### config.mk
export PLATFORM = asap7
export DESIGN_NAME = txrx_finish_tracker_ble
export DESIGN_NICKNAME = d
export VERILOG_FILES = /design/src/rtl/txrx_finish_tracker_ble.sv
export SDC_FILE = /design/constraint.sdc
export NUM_CORES = 1
export LEC_CHECK = 0
export BUFFER_PORTS_ARGS = -buffer_cell BUFx2_ASAP7_75t_R
export CORE_MARGIN = 3
export CORE_UTILIZATION = 23
export CORNER = WC
export CTS_BUF_LIST = BUFx4_ASAP7_75t_R
export CTS_CLUSTER_DIAMETER = 8
export DETAILED_ROUTE_END_ITERATION = 10
export SLEW_MARGIN = 20
export SYNTH_ARGS = -nofsm -noshare
export SYNTH_HDL_FRONTEND = slang
export SYNTH_SLANG_ARGS = --single-unit
### constraint.sdc
# times in ps, capacitances in fF
create_clock -name clk -period 645 [get_ports clk]
set_input_delay 32.25 -clock clk [delete_from_list [all_inputs] [get_ports clk]]
set_output_delay 32.25 -clock clk [all_outputs]
set_load 3 [all_outputs]
### src/rtl/txrx_finish_tracker_ble.sv
// Per-channel TX/RX finish status for the BLE PHY: gap-tolerant end-of-stream detection,
// a no-data watchdog and saturating sample counters. Optional sticky IRQ via FINISH_TRACKER_IRQ_EN.
module txrx_finish_tracker_ble #(
    parameter int NUM_CH      = 2,
    parameter int CNT_W       = 12,
    parameter int GAP_CYC     = 1,
    parameter int TIMEOUT_CYC = 4095
) (
    input  logic                    clk,
    input  logic                    reset,
    input  logic [NUM_CH-1:0]       we,
    input  logic [NUM_CH-1:0]       valid_out,
    output logic [NUM_CH-1:0]       finished,
    output logic [NUM_CH-1:0]       done_pulse,
    output logic [NUM_CH-1:0]       timeout_pulse,
    output logic [NUM_CH*CNT_W-1:0] sample_cnt
`ifdef FINISH_TRACKER_IRQ_EN
    ,
    input  logic [NUM_CH-1:0]       irq_clr,
    output logic [NUM_CH-1:0]       irq
`endif
);

    localparam int WD_W  = (TIMEOUT_CYC > 0) ? $clog2(TIMEOUT_CYC + 1) : 1;
    localparam int GAP_W = (GAP_CYC > 0) ? $clog2(GAP_CYC + 1) : 1;
    localparam logic [WD_W-1:0]  WD_LAST  = WD_W'((TIMEOUT_CYC > 0) ? TIMEOUT_CYC - 1 : 0);
    localparam logic [GAP_W-1:0] GAP_LAST = GAP_W'((GAP_CYC > 0) ? GAP_CYC - 1 : 0);
    localparam logic [CNT_W-1:0] CNT_MAX  = {CNT_W{1'b1}};

    typedef enum logic [1:0] {
        S_IDLE   = 2'd0,
        S_ARMED  = 2'd1,
        S_WAIT   = 2'd2,
        S_STREAM = 2'd3
    } state_t;

    for (genvar i = 0; i < NUM_CH; i++) begin : g_ch
        state_t             state_q, state_d;
        logic               fin_q, fin_d;
        logic               done_q, done_d;
        logic               to_q, to_d;
        logic [CNT_W-1:0]   cnt_q, cnt_d;
        logic [WD_W-1:0]    wd_q, wd_d;
        logic [GAP_W-1:0]   gap_q, gap_d;

        // Channel state and registered outputs
        always_ff @(posedge clk or posedge reset) begin
            if (reset) begin
                state_q <= S_IDLE;
                fin_q   <= 1'b1;
                done_q  <= 1'b0;
                to_q    <= 1'b0;
                cnt_q   <= '0;
                wd_q    <= '0;
                gap_q   <= '0;
            end else begin
                state_q <= state_d;
                fin_q   <= fin_d;
                done_q  <= done_d;
                to_q    <= to_d;
                cnt_q   <= cnt_d;
                wd_q    <= wd_d;
                gap_q   <= gap_d;
            end
        end

        // Next-state: a we request always wins over valid_out and abandons the current operation silently
        always_comb begin
            state_d = state_q;
            fin_d   = fin_q;
            done_d  = 1'b0;
            to_d    = 1'b0;
            cnt_d   = cnt_q;
            wd_d    = wd_q;
            gap_d   = gap_q;
            case (state_q)
                S_IDLE: begin
                    if (we[i]) begin
                        state_d = S_ARMED;
                    end else begin
                        state_d = S_IDLE;
                    end
                end
                S_ARMED: begin
                    if (!we[i]) begin
                        state_d = S_WAIT;
                        fin_d   = 1'b0;
                        cnt_d   = '0;
                        wd_d    = '0;
                    end else begin
                        state_d = S_ARMED;
                    end
                end
                S_WAIT: begin
                    if (we[i]) begin
                        state_d = S_ARMED;
                    end else if (valid_out[i]) begin
                        state_d = S_STREAM;
                        cnt_d   = CNT_W'(1);
                        gap_d   = '0;
                    end else if ((TIMEOUT_CYC != 0) && (wd_q == WD_LAST)) begin
                        state_d = S_IDLE;
                        fin_d   = 1'b1;
                        to_d    = 1'b1;
                    end else if (TIMEOUT_CYC != 0) begin
                        wd_d = wd_q + WD_W'(1);
                    end else begin
                        wd_d = wd_q;
                    end
                end
                S_STREAM: begin
                    if (we[i]) begin
                        state_d = S_ARMED;
                    end else if (valid_out[i]) begin
                        gap_d = '0;
                        if (cnt_q != CNT_MAX) begin
                            cnt_d = cnt_q + CNT_W'(1);
                        end else begin
                            cnt_d = cnt_q;
                        end
                    end else if (gap_q == GAP_LAST) begin
                        state_d = S_IDLE;
                        fin_d   = 1'b1;
                        done_d  = 1'b1;
                    end else begin
                        gap_d = gap_q + GAP_W'(1);
                    end
                end
                default: begin
                    state_d = S_IDLE;
                    fin_d   = 1'b1;
                end
            endcase
        end

        assign finished[i]                  = fin_q;
        assign done_pulse[i]                = done_q;
        assign timeout_pulse[i]             = to_q;
        assign sample_cnt[i*CNT_W +: CNT_W] = cnt_q;
    end

`ifdef FINISH_TRACKER_IRQ_EN
    logic [NUM_CH-1:0] irq_q, irq_d;

    // Sticky interrupt: a pulse in the same cycle as a clear keeps the bit set
    always_comb begin
        irq_d = (irq_q & ~irq_clr) | done_pulse | timeout_pulse;
    end

    // Interrupt register
    always_ff @(posedge clk or posedge reset) begin
        if (reset) begin
            irq_q <= '0;
        end else begin
            irq_q <= irq_d;
        end
    end

    assign irq = irq_q;
`endif

endmodule
# Yosys cells after proc, flatten, opt, wreduce, memory -nomap -nowiden
# Index checks and enable logic that the tools add are counted.
[classes]
addsub = 6
multipliers = 0
div = 0
n_reduce_logical = 18
shifts = 0
magnitude_cmp = 0
n_mux = 84
n_bitwise = 0
eq_ne = 38
[op_table]
columns = ["cell", "count"]
rows = [
  ["2-to-1 mux 12 bit", 18],
  ["one-hot mux 12 bit (3 select lines)", 2],
  ["adder 12 x 1 -> 12 bit, second input constant", 4],
  ["one-hot mux 12 bit (2 select lines)", 2],
  ["!= test 2 bit, second input constant", 22],
  ["2-to-1 mux 1 bit", 42],
  ["2-to-1 mux 2 bit", 14],
  ["== test 12 bit, second input constant", 2],
  ["!= test 12 bit, second input constant", 2],
  ["one-hot mux 2 bit (4 select lines)", 2],
  ["AND reduction 8 bit", 2],
  ["AND reduction 7 bit", 2],
  ["!= test 3 bit, second input constant", 4],
  ["AND reduction 5 bit", 2],
  ["== test 2 bit, second input constant", 4],
  ["!= test 4 bit, second input constant", 2],
  ["AND reduction 4 bit", 2],
  ["nonzero test 2 bit", 4],
  ["one-hot mux 1 bit (3 select lines)", 2],
  ["AND reduction 3 bit", 2],
  ["nonzero test 3 bit", 2],
  ["== test 2 x 1 -> 1 bit, second input constant", 2],
  ["zero test 2 bit", 2],
  ["one-hot mux 1 bit (2 select lines)", 2],
  ["adder 1 bit, second input constant", 2],
]
[word_totals]
rom_bits = 0
ram_bits = 0
register_bits = 60
mem_count = 0
elab_cells = 160
latch_bits = 0
input_bits = 6

# Longest topological paths before layout
[depth]
ltp_word = 5
ltp_mapped = 8

# Least setup slack after synthesis
# OpenSTA, ideal clock, no wires.
[synth_timing]
kind = "register -> register"
start = "register g_ch[1].cnt_q[0]"
end = "register g_ch[1].cnt_q[10]"
slack_ps = 193.8
stages_incl_launch_ff = 8
n_path_buf = 2
setup_ps = 39.7
t_arrival_ps = 411.5
required_time_ps = 605.3
cell_sequence = "DFFASRHQNx1 -> OR5x1 -> BUFx6f -> NOR3x2 -> AOI221x1 -> BUFx6f -> OA21x2 -> OAI22x1"
[synth_between]
elab_chain_cells = 5
elab_cells_between_ends = 8
classes_between = "add/sub: 1; eq/ne: 2; mux: 4; reduce/logical: 1"
[synth_rtl]
columns = ["element", "line_no", "source"]
rows = [
  ["start: declaration", "42", "logic [CNT_W-1:0] cnt_q, cnt_d;"],
  ["start signal: assignment", "61", "cnt_q <= cnt_d;"],
  ["adder 12 x 1 -> 12 bit", "117", "cnt_d = cnt_q + CNT_W'(1);"],
  ["2-to-1 mux 12 bit", "116", "if (cnt_q != CNT_MAX) begin"],
  ["2-to-1 mux 12 bit", "114", "end else if (valid_out[i]) begin"],
  ["2-to-1 mux 12 bit", "112", "if (we[i]) begin"],
  ["one-hot mux 12 bit (3 select lines)", "76", "case (state_q)"],
]
# Several ways; a longest one is shown, not always the timed one. The select of a mux whose other input is x is not followed.
# A chain may end at the register's enable or synchronous reset.

# Worst setup path in the final report
[layout_timing]
start = "register g_ch[1].cnt_q[0]"
end = "register g_ch[1].cnt_q[9]"
# Same word-level chain as after synthesis.

==> run metrics <==
RePlAce Congestion 0.528; Synth cell types 37; top cells by area, synth DFFASRHQNx1 (43%), AO21x1 (5.9%), OAI21x1 (5.2%); power per cell area between 2000 and 3000 nW/um^2; number of buffers created by CTS 9; Clock Latency Late Sink 93 ps; #FFs+latches synth 58; Yosys top cell area share 42.7%; Post-Syn Area approximately 52 um^2; hold slack approximately 5.2 ps; Layout area overhead 15.1%; Fin Clk Skew 8.69 ps; fill count around 990; finished layout cell area 59.3 um^2; I/O pins 36; Worst IR Drop VDD 1.01 mV; Vias 3721; Die W 21.0 um; post-CTS setup repair buffer count 0; syn_area_per_cell 0.135 um^2; CTS H-Tree Depth 3; Top FF cell, synth DFFASRHQNx1; FMAX a little under 2000 MHz; clk root buf BUFx4; Crit Path Max Fanout 9; final setup fails 0; Slew HR 38.9%; status finished clean; largest net degree at the start of global routing 41; drt first pass iters 4; M3 usage 5.73%; unrepaired setup endpoints after global routing false; Vert. Die Dim 21.0 um; measured slew at the worst slew-check pin 196 ps; M2 Use GR 6.34%; core box area about 220 um^2; Routed WL per cell approximately 1.8 um; asr flop ratio synth 100%; fin. max-slew vios 0; Final nets 468; first-pass GRT wire length 1.70 mm; Startpoint Class flip-flop; TritonCTS clock tree done; Yosys warnings 1; DP Area about 57 um^2; die area around 440 um^2; n_diodes 0; grt ovf 0; Max-Cap Viols 0; share of cells above drive strength 1 27.0%; P_leak 581 nW; Mapped Cells 382; dpl hpwl approximately 800 um; vias in the first global route 3367; via/cell ratio between 6 and 7; post-route antenna net violation count 0; sequential area share after synthesis 42.7%; GRT Total Usage 2.93%; Util after Layout 27.3%; Port Buffers 35; critical path type reg2reg; worst min path class in2reg; FP Rows 54; crit end category flip-flop; setup TNS 0 ps; Final Hold Viols 0; Critical Path AT 566 ps; drc violations 0; largest area contributor in the netlist DFFASRHQNx1; CTS Buffer Depth 2; M4 Usage GRT between 1.5 and 2%; Worst Path Required 703 ps; Most Used Layer, Global Route M2; post-layout minimum cycle time 508 ps; clock sink count between 50 and 60; Clock transition at path regs around 36 ps; Detailed Route WL ~1.1 mm; Initial Util 23.7%; drt first-iter violations 71; period utilization 78.8%
-- through the flow --
stage / power, mW / cells / worst slack (ps)
floorplan: 0.112 / 439 / 194
global placement: 0.117 / 551 / 154
detailed placement: 0.118 / 551 / 146
CTS: 0.177 / 575 / 139
global route: 0.183 / 575 / 120
finish: 0.175 / 575 / 137
-- worst max-delay path, stage by stage, from the launching register on --
cell and delay (ps):
DFFASRHQNx1 120, OR5x1 112, NOR3x2 37, AOI221x1 68
BUFx2 75, AO21x1 46, OAI21x1 14
-- power by group --
group / switching (mW) / total (mW) / internal (mW) / leakage [nW]
clock: 0.0316 / 0.0578 / 0.0262 / 23.5
combinational: 0.0218 / 0.0403 / 0.0181 / 447
sequential: 0.0124 / 0.0770 / 0.0644 / 111
total: 0.0658 / 0.175 / 0.109 / 581
-- metal layers --
layer	wire length, um	part of all wire (%)	vias up
M2	432	41	2127
M5	16	1.5	0
M6	0	0	0
M4	91	8.6	23
M3	520	49	155
M7	0	0	-
M1	-	-	1416
-- state kept, by name, indices dropped and copies added (netlist names) --
register	flops
g_ch.wd_q	24
g_ch.fin_q	2
g_ch.state_q	4
g_ch.to_q	2
g_ch.cnt_q	24
g_ch.done_q	2
-- worst paths after layout --
kind / startpoint / end / slack (ps) / cells after the start
min in group asynchronous: reset / g_ch[1].state_q[0] / 10 / 3
setup reg to reg: g_ch[1].cnt_q[0] / g_ch[1].cnt_q[9] / 137 / 6
hold reg to reg: g_ch[0].fin_q / g_ch[0].fin_q / 90 / 1
hold / removal: valid_out[0] / g_ch[0].done_q / 5 / 5
max in group asynchronous: reset / g_ch[0].cnt_q[1] / 461 / 4
setup / recovery: g_ch[1].cnt_q[0] / g_ch[1].cnt_q[9] / 137 / 6
-- cell usage in the layout, fill, tap and decap left out --
cell	instances
AND3x1	9
AO221x2	1
AOI22x1	1
INVx3	3
OR5x2	1
AND2x2	11
AO21x2	1
AOI221x1	2
INVx2	2
AND4x1	4
AOI21x1	8
NOR3x2	1
OR4x1	13
OA21x2	18
BUFx4	11
XOR2x2	1
INVx1	50
OR5x1	7
OR3x1	12
OR4x2	2
NOR3x1	2
AO221x1	3
NAND2x2	1
OAI21x1	23
DFFASRHQNx1	58
AO32x1	12
OR2x2	15
AOI211x1	2
TIEHIx1	58
NAND2x1	16
NOR2x1	25
OAI22x1	1
INVx4	2
OA211x2	7
AO31x2	1
AO21x1	35
BUFx2	46
AND4x2	2
-- Yosys cell counts, drive strengths merged, types with 2 or more instances --
master	n
DFFASRHQN	58
INV	52
AO21	36
BUF	34
NOR2	25
OAI21	23
OA21	18
NAND2	17
OR2	15
OR4	15
AO32	12
OR3	12
AND2	11
AND3	9
AOI21	8
OR5	8
OA211	7
AND4	6
AO221	4
NOR3	3
AOI211	2
AOI221	2
-- area by class of cell --
type / count / area, um^2 / area share [%]
Clock buffer: 11 / 1.12 / 1.89
Inverter: 52 / 2.33 / 3.93
Tie cell: 58 / 2.54 / 4.28
Multi-Input combinational cell: 237 / 24.5 / 41.3
Tap cell: 108 / 3.15 / 5.31
Clock inverter: 5 / 0.365 / 0.614
Timing Repair Buffer: 46 / 3.35 / 5.65
Sequential cell: 58 / 22.0 / 37.1
-- what timing repair did --
item	4_1_cts	5_1_grt
hold buffers	8	0
resized for setup	0	0
hold endpoints to repair	42	0
-- logic make-up after synthesis --
group	count (synthesis)	synth area share [%]
compound gates	115	24.7
xor+xnor	1	0.311
buf+inv	86	9.76
flops	58	42.7
other cells	1	0.0849
simple gates	121	22.5
Power figures use the tool's default switching activity.
